### config.mk
export PLATFORM = asap7
export DESIGN_NAME = prog_clock_divider
export DESIGN_NICKNAME = d
export VERILOG_FILES = /design/src/rtl/prog_clock_divider.sv
export SDC_FILE = /design/constraint.sdc
export NUM_CORES = 1
export LEC_CHECK = 0
export ABC_AREA = 1
export BUFFER_PORTS_ARGS = -buffer_cell BUFx4_ASAP7_75t_R
export CAP_MARGIN = 0
export CORE_AREA = 1 1 22.7 22.9
export CORNER = BC
export CTS_CLUSTER_SIZE = 10
export DETAILED_ROUTE_END_ITERATION = 8
export DIE_AREA = 0 0 23.7 23.9
export MAX_ROUTING_LAYER = M5
export PLACE_DENSITY = 0.55
export SLEW_MARGIN = 20
export SYNTH_ARGS = -nofsm -noshare
export SYNTH_HDL_FRONTEND = slang
export SYNTH_SLANG_ARGS = --single-unit
### constraint.sdc
# times in ps, capacitances in fF
create_clock -name CLK -period 490 [get_ports CLK]
set_input_delay 98 -clock CLK [delete_from_list [all_inputs] [get_ports CLK]]
set_output_delay 98 -clock CLK [all_outputs]
set_load 5 [all_outputs]
### src/rtl/prog_clock_divider.sv
// ---------------------------------------------------------------------------
// prog_clock_divider
//
// Multi-channel, runtime-programmable clock divider and tick generator.
// Each channel counts system clock cycles up to its active divide value D.
// It produces a one-cycle TICK strobe per period and a DIV_CLK output. In
// pulse mode DIV_CLK is a copy of TICK. In square mode DIV_CLK is a
// registered square wave that is high for floor(D/2) cycles of each period.
//
// A configuration write lands in a per-channel shadow register. The shadow
// is copied into the active register only at a period boundary, so a
// running period is never cut short or stretched. A channel that is
// disabled or idle (D = 0) has no period to protect, so it takes the shadow
// on the next edge.
//
// Parameters
//   CHANNELS     number of independent channels (1..16)
//   WIDTH        counter / divide-value width
//   CH_W         width of CFG_CH, 2**CH_W >= CHANNELS
//   DEFAULT_DIV  active divide value after reset (< 2**WIDTH)
//   DEFAULT_MODE active mode after reset (0 = pulse, 1 = square)
//
// Ports
//   CLK          system clock, rising edge
//   RST_N        asynchronous active-low reset
//   EN           per-channel run enable (level)
//   CFG_WE       one-cycle configuration write strobe
//   CFG_CH       channel index of the write; out-of-range writes are dropped
//   CFG_DIV      new divide value
//   CFG_MODE     new mode (0 = pulse, 1 = square)
//   CFG_PENDING  per channel: shadow written but not yet applied
//   TICK         per channel: one-cycle strobe, once per period
//   DIV_CLK      per channel: divided clock output
// ---------------------------------------------------------------------------
module prog_clock_divider #(
    parameter int CHANNELS     = 2,
    parameter int WIDTH        = 16,
    parameter int CH_W         = 1,
    parameter int DEFAULT_DIV  = 1000,
    parameter bit DEFAULT_MODE = 1'b0
) (
    input  logic                CLK,
    input  logic                RST_N,
    input  logic [CHANNELS-1:0] EN,
    input  logic                CFG_WE,
    input  logic [CH_W-1:0]     CFG_CH,
    input  logic [WIDTH-1:0]    CFG_DIV,
    input  logic                CFG_MODE,
    output logic [CHANNELS-1:0] CFG_PENDING,
    output logic [CHANNELS-1:0] TICK,
    output logic [CHANNELS-1:0] DIV_CLK
);

    typedef enum logic {
        MODE_PULSE  = 1'b0,
        MODE_SQUARE = 1'b1
    } mode_e;

    // One channel's programmable settings; active and shadow share this shape.
    typedef struct packed {
        logic [WIDTH-1:0] div;
        mode_e            mode;
    } cfg_t;

    localparam logic [WIDTH-1:0] RST_DIV  = WIDTH'(DEFAULT_DIV);
    localparam mode_e            RST_MODE = mode_e'(DEFAULT_MODE);
    localparam logic [WIDTH-1:0] ONE      = WIDTH'(1);

    // -----------------------------------------------------------------------
    // State
    // -----------------------------------------------------------------------
    cfg_t                active_q [CHANNELS];
    cfg_t                active_d [CHANNELS];
    cfg_t                shadow_q [CHANNELS];
    cfg_t                shadow_d [CHANNELS];
    logic [WIDTH-1:0]    cnt_q    [CHANNELS];
    logic [WIDTH-1:0]    cnt_d    [CHANNELS];
    logic [CHANNELS-1:0] pending_q;
    logic [CHANNELS-1:0] pending_d;
    logic [CHANNELS-1:0] tick_q;
    logic [CHANNELS-1:0] tick_d;
    logic [CHANNELS-1:0] div_clk_q;
    logic [CHANNELS-1:0] div_clk_d;

    // Per-channel decode of the current cycle
    logic [CHANNELS-1:0] run;       // enabled with a non-zero divide value
    logic [CHANNELS-1:0] wrap;      // last cycle of the current period
    logic [CHANNELS-1:0] cfg_hit;   // configuration write addressed here
    cfg_t                incoming;  // value carried by the write port

    // -----------------------------------------------------------------------
    // Decode
    // -----------------------------------------------------------------------
    // NOTE: every signal driven in an always_comb gets a default first, so
    // no path through the block can leave it unassigned and infer a latch.
    always_comb begin
        run           = '0;
        wrap          = '0;
        cfg_hit       = '0;
        incoming.div  = CFG_DIV;
        incoming.mode = mode_e'(CFG_MODE);
        for (int c = 0; c < CHANNELS; c++) begin
            run[c]  = EN[c] && (active_q[c].div != '0);
            wrap[c] = run[c] && (cnt_q[c] == (active_q[c].div - ONE));
            // An index at or beyond CHANNELS matches no channel, which is
            // how out-of-range writes are dropped.
            cfg_hit[c] = CFG_WE && (int'(CFG_CH) == c);
        end
    end

    // -----------------------------------------------------------------------
    // Shadow / active configuration
    // -----------------------------------------------------------------------
    always_comb begin
        active_d  = active_q;
        shadow_d  = shadow_q;
        pending_d = pending_q;
        for (int c = 0; c < CHANNELS; c++) begin
            if (cfg_hit[c] && wrap[c]) begin
                // The write lands exactly on a boundary: take it straight
                // into the active set so the next period already uses it.
                active_d[c]  = incoming;
                shadow_d[c]  = incoming;
                pending_d[c] = 1'b0;
            end else begin
                // Apply points. With nothing pending the shadow equals the
                // active set, so copying it unconditionally is harmless.
                if (wrap[c] || !EN[c] || (active_q[c].div == '0)) begin
                    active_d[c]  = shadow_q[c];
                    pending_d[c] = 1'b0;
                end
                // A new write always ends up pending; the last write wins.
                if (cfg_hit[c]) begin
                    shadow_d[c]  = incoming;
                    pending_d[c] = 1'b1;
                end
            end
        end
    end

    // -----------------------------------------------------------------------
    // Counter and outputs
    // -----------------------------------------------------------------------
    always_comb begin
        cnt_d     = cnt_q;
        tick_d    = '0;
        div_clk_d = '0;
        for (int c = 0; c < CHANNELS; c++) begin
            if (!run[c]) begin
                // Disabled or D = 0: park at zero with both outputs low.
                cnt_d[c] = '0;
            end else begin
                cnt_d[c]  = wrap[c] ? '0 : (cnt_q[c] + ONE);
                tick_d[c] = wrap[c];
                // active_d differs from active_q only on a wrap, when cnt_d
                // is 0. Using it makes a newly applied D and mode shape the
                // very first cycle of the new period.
                if (active_d[c].mode == MODE_SQUARE) begin
                    div_clk_d[c] = (cnt_d[c] < (active_d[c].div >> 1));
                end else begin
                    div_clk_d[c] = wrap[c];
                end
            end
        end
    end

    // -----------------------------------------------------------------------
    // Registers
    // -----------------------------------------------------------------------
    // NOTE: sequential state uses non-blocking assignments only, so every
    // flop samples the values from before the edge regardless of order.
    // NOTE: the per-channel configuration arrays are reset on purpose: the
    // channels must come up running DEFAULT_DIV/DEFAULT_MODE, with the
    // shadow equal to the active set so an idle apply changes nothing.
    always_ff @(posedge CLK or negedge RST_N) begin
        if (!RST_N) begin
            for (int c = 0; c < CHANNELS; c++) begin
                active_q[c].div  <= RST_DIV;
                active_q[c].mode <= RST_MODE;
                shadow_q[c].div  <= RST_DIV;
                shadow_q[c].mode <= RST_MODE;
                cnt_q[c]         <= '0;
            end
            pending_q <= '0;
            tick_q    <= '0;
            div_clk_q <= '0;
        end else begin
            for (int c = 0; c < CHANNELS; c++) begin
                active_q[c] <= active_d[c];
                shadow_q[c] <= shadow_d[c];
                cnt_q[c]    <= cnt_d[c];
            end
            pending_q <= pending_d;
            tick_q    <= tick_d;
            div_clk_q <= div_clk_d;
        end
    end

    assign CFG_PENDING = pending_q;
    assign TICK        = tick_q;
    assign DIV_CLK     = div_clk_q;

endmodule

==> metrics.md, run 1 <==
| Metric | Value |
|---|---|
| Static leakage | 82.6 nW |
| Dominant cell type by area after synthesis | DFFASRHQNx1 |
| Postcts setup bufs | 0 |
| Count of final hold-check violations | 0 |
| WL M4 | 161 um |
| Status | completed |
| Vias in the first global route | 8466 |
| Total grt overflow | 0 |
| Worst slack at placement | 66.2 ps |
| Cell Area, Placed | 150 um^2 |
| GPL Wtd Cong | 0.604 |
| Post-Syn Area | 140 um^2 |
| Final min period | 427 ps |
| Slew HR | 39.6% |
| Largest net degree at the start of global routing | 66 |
| Port Buf Inserts | 28 |
| CTS sink cnt | 106 |
| Reg clk slew, reported paths | 18 ps |
| Final WL | 3170 um |
| Dpl cells | 1412 |
| Hold_ws | 50.1 ps |
| Worst Hold Class | flop to flop |
| Max cap viols | 0 |
| Wire length on M3 | 1580 um |
| Max Slew Vio Count | 0 |
| Avg Cell Area, Syn | 0.123 um^2 |
| Max VDD drop | 2.23 mV |
| Critical path capture point type | flop |
| Skew final | 4.71 ps |
| Post_cts resized | 0 |
| F_max | 2.34 GHz |
| Initial DRT Pass Iterations | 3 |
| Root Buffer | BUFx8 |
| Initial DRC Count | 125 |
| I/O pin count | 29 |
| Core area | 468 um^2 |
| Critical Path RT | 521 ps |
| Final period util | 87.2% |
| Clock latency at the later pin of the worst-skew pair | 46 ps |
| CTS tree | built |
| Synth Register Bits | 106 |
| Diodes inserted | 0 |
| Share of layout cells above drive strength 1 | 18.4% |
| M2 wire length | 1370 um |
| Most common cell after layout, fill and taps aside | NAND2x1 |
| Flop-to-flop setup slack | 63 ps |
| Layout net count | 1286 |
| Non-Filler Instances | 1428 |
| Syn Inst Count | 1132 |
| H-tree depth | 3 |
| Top cell type's share of synthesized area | 28.8% |
| Final worst setup slack | 62.9 ps |
| Post-synthesis sequential area ratio | 28.8% |
| Worst EP arrival | 458 ps |
| Filler instances | 2272 |
| Final Setup Violations | 0 |
| Prevailing post-synth register cell | DFFASRHQNx1 |
| Commonest cells after routing, fill and taps aside | 205 x NAND2x1, 179 x NOR2x1, 158 x INVx1 |
| Vias per cell | 6.56 |
| Hold_buf cts | 0 |
| Top cells by area, synth | DFFASRHQNx1 29%, NAND2x1 13%, NOR2x1 11%, XOR2x2 7.2%, OAI21x1 5.2% |
| RSZ-0062 raised after global routing | no |
| CP Class | flop to flop |
| Die width | 23.7 um |
| Pwr/cell area | 6300 mW/mm^2 |
| Via count | 9372 |
| Routed length per instance | 2.22 um |
| CP max FO | 11 |
| Post-synthesis cell type count | 38 |
| Post-route DRC | 0 |
| Asr flop ratio synth | 100% |
| Design area | 153 um^2 |
| Num rows | 80 |
| ANT nets after route | 0 |
| Die height | 23.9 um |
| Total GRT Usage | 8.92% |
| Hpwl dp | 2570 um |
| Deepest clock path buffer count | 2 |
| Yosys warning total | 1 |
| First-pass GRT wire length | 4820 um |
| Die ar. | 566 um^2 |
| Setup TNS | 0 ps |
| Total CTS buffers | 9 |
| Starting Density | 29.8% |
| P&R area growth vs syn | 9.80% |
| CP Launch Type | flop |
| Worst slew pin tran | 193 ps |
layout make-up:
class	instances	area [um^2]	share of cell area [%]
clock buffer	11	1.92	1.26
timing repair buffer	46	4.55	2.97
sequential	106	40.2	26.2
clock inverter	5	0.962	0.628
tap	160	4.67	3.05
tie	106	4.64	3.03
inverter	166	7.39	4.82
multi-input combinational	828	88.9	58.0
layer usage:
layer / vias up / track usage (%) / share of wire [%]
M1: 3652 / - / -
M3: 313 / 14.1 / 50
M7: - / - / 0
M5: 0 / 1.19 / 1.9
M6: 0 / - / 0
M4: 34 / 1.06 / 5.1
M2: 5373 / 16.8 / 43
per-stage QoR:
step	utilization, %	total power (W)
2_1_floorplan	-	0.000677
3_3_place_gp	32.1	0.000730
3_5_place_dp	32.1	0.000731
4_1_cts	32.8	0.000973
5_1_grt	32.8	0.00100
6_report	32.8	0.000965
state kept, by name (all words and copies together) (netlist names):
name,flops
CFG_PENDING,2
active_q,34
TICK,2
DIV_CLK,2
cnt_q,32
shadow_q,34
Yosys cell counts (3+ instances only):
| master | n |
|---|---|
| DFFASRHQNx1 | 106 |
| BUFx6f | 8 |
| NOR2x2 | 9 |
| NAND2x1 | 205 |
| INVx1 | 158 |
| OAI21x1 | 62 |
| NAND3x1 | 42 |
| XOR2x2 | 63 |
| INVx2 | 7 |
| NOR3x1 | 23 |
| AO21x1 | 51 |
| XNOR2x2 | 16 |
| XOR2x1 | 3 |
| NOR2x1 | 179 |
| OA21x2 | 4 |
| NAND2x2 | 9 |
| BUFx3 | 6 |
| AND3x1 | 26 |
| OR2x2 | 9 |
| BUFx2 | 15 |
| AND2x2 | 49 |
| AOI21x1 | 60 |
report_power, final:
part	switching, W	total (W)	internal [W]
sequential	0.0000419	0.000315	0.000273
clock	0.000130	0.000241	0.000111
combinational	0.000246	0.000409	0.000163
total	0.000418	0.000965	0.000547
critical path, stage by stage (launching register included):
cell and delay (ps):
DFFASRHQNx1 64, NAND2x2 27, NOR2x2 24, NAND2x2 22, NOR2x2 15, NAND2x2 13, OAI21x1 33, NOR2x1 18
INVx1 9, NOR2x1 9, NAND2x1 10, NOR3x1 44, NOR2x1 22, AOI21x1 22, XOR2x2 26, NAND2x1 10
NOR2x1 9, NAND2x1 12, AOI21x1 9, OAI21x1 9
logic make-up (layout without fill, tap and decap cells):
logic type | after synthesis | in the layout | share of synthesized area (%)
compound gates | 184 | 184 | 14.4
other cells | 1 | 106 | 0.0313
simple gates | 561 | 561 | 39.7
xor+xnor | 83 | 83 | 9.58
flops | 106 | 106 | 28.8
buf+inv | 197 | 228 | 7.46
final timing paths:
check,to,start,cells past startpoint
setup / recovery,DIV_CLK[1]$_DFF_PN0_,active_q[1]$_DFFE_PN0P_,19
hold / removal,shadow_q[19]$_DFFE_PN0P_,shadow_q[19]$_DFFE_PN0P_,2
setup reg to reg,DIV_CLK[1]$_DFF_PN0_,active_q[1]$_DFFE_PN0P_,19
hold reg to reg,shadow_q[19]$_DFFE_PN0P_,shadow_q[19]$_DFFE_PN0P_,2
max in group asynchronous,active_q[27]$_DFF_PN1_,RST_N,1
min in group asynchronous,cnt_q[12]$_DFF_PN0_,RST_N,1
Power figures use the tool's default switching activity.
==> run 2, diff against run 1 <==
Settings changed: ABC_AREA 1 to default, CORE_AREA 1 1 22.7 22.9 to 1 1 18.5 18.7, DIE_AREA 0 0 23.7 23.9 to 0 0 19.5 19.7, PLACE_DENSITY 0.55 to 0.66.
==> run 2 against run 1 <==
Total power decreased by 17%. Count of clock-buffer cells in the layout increased by 2. Critical endpoint is now DIV_CLK[0]$_DFF_PN0_. Highest routed layer unchanged. Synthesized cell count is 20% lower. Sequential power is essentially flat. Sequential share of layout area increased by 4.2 points. Critical path depth fell by 2. First-iteration DRC count grew 40%. Final area shrank 14%. Global-route usage grew 1.5 points. Setup slack worse by 47 ps. Non-clock buffer count grew 14.
==> metrics.md, run 2 <==
| Metric | Value |
|---|---|
| Status | completed |
| Die width | 19.5 um (-18%) |
| I/O pin count | 29 (unchanged) |
| Max Slew Vio Count | 0 (unchanged) |
| Adder-cell share of the synthesized area | 0.328% (+0.33 points) |
| Simple-gate area share of the yosys netlist | 28.0% (-12 points) |
| Top cell type's share of synthesized area | 33.5% (+4.7 points) |
| Internal | 0.000515 W (-6.0%) |
| F_max | 2.11 GHz (-9.9%) |
| Via count | 8603 (-8.2%) |
| Starting Density | 39.2% (+9.3 points) |
| Prevailing post-synth register cell | DFFASRHQNx1 |
| Total GRT Usage | 10.4% (+1.5 points) |
| Post-synthesis xor/xnor area fraction | 9.50% (-0.085 points) |
| Post_cts resized | 0 (unchanged) |
| Final period util | 96.7% (+9.6 points) |
| Worst Hold Class | flop to flop |
| Crit path top cell by count | AO21x1 |
| Clk pwr share | 26.4% (+1.4 points) |
| Slew HR | 70.6% (+31 points) |
| WP buf/inv | 2 (+1) |
| Flop-to-flop setup slack | 16 ps (-47 ps) |
| Clock latency at the later pin of the worst-skew pair | 52 ps (+7 ps) |
| Total grt overflow | 0 (unchanged) |
| Reg2reg path depth | 17 (-2) |
| Vias in the first global route | 7732 (-8.7%) |
| Deepest clock path buffer count | 2 (unchanged) |
| RSZ-0062 raised after global routing | no |
| Num rows | 65 (-19%) |
| Post-synthesis cell type count | 43 (+13%) |
| Core area | 306 um^2 (-35%) |
| Final WL | 2530 um (-20%) |
| Root Buffer | BUFx4 |
| Reg clk slew, reported paths | 23 ps (+6 ps) |
| Die ar. | 384 um^2 (-32%) |
| Commonest cells after routing, fill and taps aside | 106 x DFFASRHQNx1, 106 x TIEHIx1, 88 x INVx1 |
| Hpwl dp | 1930 um (-25%) |
| Post-synthesis sequential area ratio | 33.5% (+4.7 points) |
| Most common cell in the netlist | DFFASRHQNx1 |
| Post-route DRC | 0 (unchanged) |
| Worst EP arrival | 512 ps (+53 ps) |
| CP max FO | 41 (+30) |
| Final min period | 474 ps (+46.9 ps) |
| H-tree depth | 3 (unchanged) |
| Port Buf Inserts | 28 (unchanged) |
| Routed length per instance | 2.17 um (-2.2%) |
| Max cap viols | 0 (unchanged) |
| Post-Syn Area | 120 um^2 (-14%) |
| Critical path's top delay family | simple AND/OR/NAND/NOR gates |
| Yosys warning total | 1 (unchanged) |
| Critical path's slowest cell | DFFASRHQNx1 |
| CP Class | flop to flop |
| Total CTS buffers | 9 (unchanged) |
| Critical Path RT | 528 ps (+6 ps) |
| Setup TNS | 0 ps (unchanged) |
| Skew final | 5.04 ps (+0.329 ps) |
| WP depth | 17 (-2) |
| Synth Register Bits | 106 (unchanged) |
| GPL Wtd Cong | 0.659 (+9.1%) |
| Dominant cell type by area after synthesis | DFFASRHQNx1 |
| Vias per cell | 7.38 (+12%) |
| Avg Cell Area, Syn | 0.132 um^2 (+6.8%) |
| CTS sink cnt | 106 (unchanged) |
| First-pass GRT wire length | 3990 um (-17%) |
| Largest net degree at the start of global routing | 81 (+23%) |
| Initial DRT Pass Iterations | 4 (+1) |
| Biggest regs | active_q x34, shadow_q x34, cnt_q x32 |
| Initial DRC Count | 175 (+40%) |
| Worst path max stage delay | 47 ps (-17 ps) |
| R2R Path End | DIV_CLK[0]$_DFF_PN0_ |
| Syn Inst Count | 911 (-20%) |
| Diodes inserted | 0 (unchanged) |
| Count of final hold-check violations | 0 (unchanged) |
| Max VDD drop | 2.51 mV (+13%) |
| Layout net count | 1054 (-18%) |
| Top cells by area, synth | DFFASRHQNx1 34%, AND3x1 6.2%, XNOR2x2 5.5%, AO21x1 5.5%, AND2x2 4.0% |
| Switch share | 35.8% (-7.5 points) |
| Filler instances | 1535 (-32%) |
| Crit. Startpoint | active_q[19]$_DFF_PN0_ |
| Worst slew pin tran | 94.1 ps (-99.3 ps) |
| Power share of the sequential group | 39.0% (+6.3 points) |
| Cells along the critical path | AND5x2 > BUFx3 > AND4x1 > XNOR2x2 > OAI21x1 > AO211x2 > OR5x1 > BUFx3 > AO21x1 > AO21x2 > MAJx2 > AO21x1 > AND2x2 > OR4x1 > AO21x1 > AOI21x1 > AO21x2 |
| Worst setup path end | DIV_CLK[0]$_DFF_PN0_ |
| CP Launch Type | flop |
| Comb pwr share | 34.7% (-7.7 points) |
| Critical path capture point type | flop |
| CTS tree | built |
| Cell Area, Placed | 129 um^2 (-14%) |
| Net Switching | 0.000287 W (-31%) |
| RR Startpoint | active_q[19]$_DFF_PN0_ |
| Asr flop ratio synth | 100% (unchanged) |
| Static leakage | 73.3 nW (-11%) |
| Pwr/cell area | 6080 mW/mm^2 (-3.5%) |
| ANT nets after route | 0 (unchanged) |
| Share of layout cells above drive strength 1 | 30.1% (+12 points) |
| Die height | 19.7 um (-18%) |
| Total power | 0.000802 W (-17%) |
| Hold_buf cts | 0 (unchanged) |
| Synth top cells by count | 106 x DFFASRHQNx1, 88 x INVx1, 85 x AND3x1, 75 x AO21x1, 55 x AND2x2 |
| Final Setup Violations | 0 (unchanged) |
| Compound-gate portion of the synthesized area | 21.4% (+7.0 points) |
| Postcts setup bufs | 0 (unchanged) |
| Design area | 132 um^2 (-14%) |
| Largest family of logic cells by synthesized area | simple AND/OR/NAND/NOR gates |
| P&R area growth vs syn | 9.97% |
==> run 2: cell count changes after synthesis, moves of 24 or more <==
cell     before  now
NAND2x1     205   51
NOR2x1      179   48
INVx1       158   88
AND3x1       26   85
OAI21x1      62   12
OA21x2        4   41
OR3x1         1   37
AOI21x1      60   26
NAND3x1      42    9
XOR2x2       63   30
BUFx2        15   43
XNOR2x2      16   41
AO21x1       51   75
==> run 2: worst min path at each step <==
stage                     slack (ps)  depth (start not counted)                          to                     start
after global routing              49                          1  CFG_PENDING[0]$_DFFE_PN0P_                     RST_N
after detailed placement          49                          2    shadow_q[26]$_DFFE_PN1P_  shadow_q[26]$_DFFE_PN1P_
after global placement            49                          2    shadow_q[28]$_DFFE_PN0P_  shadow_q[28]$_DFFE_PN0P_
after CTS                         49                          2    shadow_q[25]$_DFFE_PN1P_  shadow_q[25]$_DFFE_PN1P_
final                             50                          2    shadow_q[25]$_DFFE_PN1P_  shadow_q[25]$_DFFE_PN1P_
after floorplan                   46                          2    shadow_q[28]$_DFFE_PN0P_  shadow_q[28]$_DFFE_PN0P_
==> run 2: metrics by stage <==
stage | util (%) | hold WS [ps] | instances | worst slack [ps]
after floorplan | - | 46.2 | 1016 | 47.1
after global placement | 42.2 | 48.5 | 1149 | 25.6
after detailed placement | 42.2 | 48.8 | 1149 | 22.9
after CTS | 43.0 | 49.3 | 1165 | 18.9
after global routing | 43.1 | 49.2 | 1166 | 5.40
final | 43.1 | 49.7 | 1166 | 16.0
==> run 2: cells by family after synthesis <==
group                    count (synthesis)
AND/OR/NAND/NOR                        359
AO/OA/AOI/OAI                          226
buffers and inverters                  145
flip-flops                             106
XOR/XNOR                                71
adder cells (fa/ha/maj)                  3
other                                    1
==> run 2: final cells by class <==
cell class	instances	area [um^2]	share of cell area, %
Multi-Input combinational cell	659	71.1	53.9
Sequential cell	106	40.2	30.5
Timing Repair Buffer	60	5.95	4.51
Tie cell	106	4.64	3.52
Inverter	89	3.94	2.99
Tap cell	130	3.79	2.87
Clock buffer	13	1.74	1.32
Clock inverter	3	0.539	0.409
==> run 2: power groups by stage <==
| stage | Sequential, W | Combinational [W] | Clock (W) |
|---|---|---|---|
| after floorplan | 0.000313 | 0.000237 | 0 |
| final | 0.000312 | 0.000278 | 0.000211 |
| after CTS | 0.000312 | 0.000276 | 0.000215 |
| after global routing | 0.000315 | 0.000290 | 0.000222 |
| after detailed placement | 0.000320 | 0.000275 | 0 |
| after global placement | 0.000320 | 0.000274 | 0 |
==> run 2: worst reg2reg max path, stage by stage, from the launching register on <==
cell,delay (ps)
DFFASRHQNx1,47
AND5x2,37
BUFx3,26
AND4x1,36
XNOR2x2,26
OAI21x1,9
AO211x2,19
OR5x1,43
BUFx3,42
AO21x1,35
AO21x2,22
MAJx2,23
AO21x1,14
AND2x2,16
OR4x1,27
AO21x1,18
AOI21x1,9
AO21x2,12
==> run 2: routing by layer <==
metal | GRT usage (%) | vias to the layer above | wire length [um]
M6 | - | 0 | 0
M2 | 18.8 | 4836 | 1000
M5 | 1.26 | 0 | 48
M4 | 1.63 | 44 | 173
M3 | 17.0 | 428 | 1310
M1 | - | 3295 | -
M7 | - | - | 0
==> run 3, diff against run 2 <==
Settings changed: CELL_PAD_IN_SITES_DETAIL_PLACEMENT from default to 0, CELL_PAD_IN_SITES_GLOBAL_PLACEMENT from default to 2, PLACE_DENSITY 0.66 to 0.86.
==> run 3 against run 2 <==
Via count down 1.5%. Count of clock-buffer cells in the layout decreased by 4. Non-clock buffer count increased by 2. Hold slack about the same. Wire length is 1.8% higher. Sequential share of layout area hardly changed. Setup slack got worse by 0.56 ps. Flip-flop and latch count unchanged. Final cell count rose by 0.17%. Die area unchanged. Critical endpoint unchanged. Largest power group unchanged.
==> metrics.md, run 3 (synthesized netlist as in run 2, its figures left out) <==
| Metric | Value |
|---|---|
| Biggest regs | active_q x34, shadow_q x34, cnt_q x32 |
| Num rows | 65 (unchanged) |
| Deepest clock path buffer count | 2 (unchanged) |
| Starting Density | 39.2% (unchanged) |
| Critical path capture point type | flop |
| Skew final | 5.28 ps (+0.235 ps) |
| Reg2reg path depth | 17 (unchanged) |
| GPL Wtd Cong | 0.634 (-3.8%) |
| Status | completed |
| Reg clk slew, reported paths | 27 ps (+4 ps) |
| I/O pin count | 29 (unchanged) |
| Dpl cells | 1151 (+0.17%) |
| Internal | 0.000479 W (-7.0%) |
| CTS tree | built |
| Final period util | 96.9% (+0.11 points) |
| Initial DRC Count | 171 (-2.3%) |
| Total power | 0.000781 W (-2.6%) |
| Port Buf Inserts | 28 (unchanged) |
| Non-Filler Instances | 1168 (+0.17%) |
| Final WL | 2580 um (+1.8%) |
| Via count | 8476 (-1.5%) |
| Critical path's slowest cell | DFFASRHQNx1 |
| Comb pwr share | 35.9% (+1.2 points) |
| CP Launch Type | flop |
| Die width | 19.5 um (unchanged) |
| Critical path's top delay family | compound AO/OA/AOI/OAI gates |
| Postcts setup bufs | 0 (unchanged) |
| Clock latency at the later pin of the worst-skew pair | 54 ps (about the same) |
| Max VDD drop | 1.93 mV (-23%) |
| F_max | 2.11 GHz (-0.12%) |
| Hpwl dp | 1980 um (+2.5%) |
| WP buf/inv | 2 (unchanged) |
| Share of layout cells above drive strength 1 | 30.3% (+0.13 points) |
| Pwr/cell area | 5920 mW/mm^2 (-2.6%) |
| Critical Path RT | 529 ps (about the same) |
| Filler instances | 1591 (+3.6%) |
| Layout net count | 1056 (+0.19%) |
| Total GRT Usage | 10.7% (+0.24 points) |
| Vias per cell | 7.26 (-1.6%) |
| CP Class | flop to flop |
| Vias in the first global route | 7649 (-1.1%) |
| Switch share | 38.7% (+2.9 points) |
| Flop-to-flop setup slack | 15 ps (about the same) |
| Hold Path Depth | 2 (unchanged) |
| Initial DRT Pass Iterations | 4 (unchanged) |
| Post_cts resized | 0 (unchanged) |
| Die ar. | 384 um^2 (unchanged) |
| Worst slew pin tran | 302 ps (+208 ps) |
| Total grt overflow | 0 (unchanged) |
| Setup TNS | 0 ps (unchanged) |
| Slew HR | 5.56% (-65 points) |
| Core Util, Final | 43.1% (about the same) |
| Commonest cells after routing, fill and taps aside | 106 x DFFASRHQNx1, 106 x TIEHIx1, 88 x INVx1 |
| Cells along the critical path | AND5x2 > BUFx3 > AND4x1 > XNOR2x2 > OAI21x1 > AO211x2 > OR5x1 > INVx4 > NAND2x2 > OA211x2 > AO21x1 > OA211x2 > OA211x2 > AO21x1 > AO221x1 > AOI21x1 > AO21x2 |
| First-pass GRT wire length | 4030 um (+0.90%) |
| Min-delay src | shadow_q[2]$_DFFE_PN0P_ |
| Net Switching | 0.000302 W (+5.3%) |
| ANT nets after route | 0 (unchanged) |
| CP max FO | 16 (-61%) |
| H-tree depth | 3 (unchanged) |
| Final min period | 475 ps (+0.561 ps) |
| Static leakage | 73.0 nW (-0.47%) |
| Worst EP arrival | 514 ps (+2 ps) |
| RSZ-0062 raised after global routing | no |
| Worst Hold Class | flop to flop |
| RR Startpoint | active_q[19]$_DFF_PN0_ |
| Min-Delay Endpoint | shadow_q[2]$_DFFE_PN0P_ |
| R2R Path End | DIV_CLK[0]$_DFF_PN0_ |
| Largest net degree at the start of global routing | 86 (+6.2%) |
| Hold_ws | 49.7 ps (-0.000200 ps) |
| Count of final hold-check violations | 0 (unchanged) |
| Root Buffer | BUFx4 |
| Diodes inserted | 0 (unchanged) |
| CTS sink cnt | 106 (unchanged) |
| Routed length per instance | 2.21 um (+1.6%) |
| Max cap viols | 0 (unchanged) |
| Post-route DRC | 0 (unchanged) |
| Final Setup Violations | 0 (unchanged) |
| Core area | 306 um^2 (unchanged) |
| Crit path top cell by count | OA211x2 |
| Power share of the sequential group | 39.8% (+0.8 points) |
| Worst path max stage delay | 48 ps (about the same) |
| Total CTS buffers | 9 (unchanged) |
| Hold_buf cts | 0 (unchanged) |
| Clk pwr share | 24.3% (-2.1 points) |
| Max Slew Vio Count | 0 (unchanged) |
| Die height | 19.7 um (unchanged) |
| P&R area growth vs syn | 9.96% (about the same) |
==> run 3: changes by cell type in the layout (fill, tap and decap cells not counted), sizes merged <==
cell     delta
BUF         -2
CKINVDC     +2
INV         +2
==> run 3: how the worst max path moves through the flow <==
stage / start / endpoint / slack [ps] / depth (start not counted)
2_1_floorplan: active_q[20]$_DFF_PN0_ / DIV_CLK[0]$_DFF_PN0_ / 47 / 19
3_3_place_gp: active_q[22]$_DFF_PN0_ / DIV_CLK[0]$_DFF_PN0_ / 21 / 17
3_5_place_dp: active_q[22]$_DFF_PN0_ / DIV_CLK[0]$_DFF_PN0_ / 17 / 17
4_1_cts: active_q[22]$_DFF_PN0_ / DIV_CLK[0]$_DFF_PN0_ / 12 / 17
5_1_grt: active_q[19]$_DFF_PN0_ / DIV_CLK[0]$_DFF_PN0_ / 4 / 17
6_report: active_q[19]$_DFF_PN0_ / DIV_CLK[0]$_DFF_PN0_ / 15 / 17
==> run 3: final cells by class <==
type / instances / area [um^2] / area share [%]
sequential: 106 / 40.2 / 30.5
multi-input combinational: 659 / 71.1 / 53.9
inverter: 89 / 3.94 / 2.99
timing repair buffer: 62 / 5.95 / 4.51
tap: 130 / 3.79 / 2.88
clock inverter: 7 / 1.34 / 1.02
clock buffer: 9 / 0.919 / 0.697
tie: 106 / 4.64 / 3.52
==> run 3: metal layers <==
metal	global-route usage [%]	wire length, um
M6	-	0
M4	1.18	121
M3	17.3	1330
M7	-	0
M5	1.58	53
M2	19.4	1070
==> run 3: power by group through the flow <==
| stage | clock [W] | sequential [W] | combinational, W |
|---|---|---|---|
| floorplan | 0 | 0.000313 | 0.000237 |
| global placement | 0 | 0.000319 | 0.000278 |
| detailed placement | 0 | 0.000319 | 0.000279 |
| CTS | 0.000193 | 0.000311 | 0.000279 |
| global route | 0.000202 | 0.000313 | 0.000293 |
| finish | 0.000189 | 0.000311 | 0.000280 |
==> run 3: per-stage QoR <==
stage | instance area [um^2] | setup WS [ps]
floorplan | 124 | 47.1
global placement | 130 | 21.1
detailed placement | 130 | 16.7
CTS | 132 | 12.3
global route | 132 | 3.67
finish | 132 | 15.4
==> run 3: tightest hold or removal path: cells and delay by family, from the launching register on <==
family	cells	cell delay (ps)
flip-flops	1	43
AND/OR/NAND/NOR	1	16
AO/OA/AOI/OAI	1	5
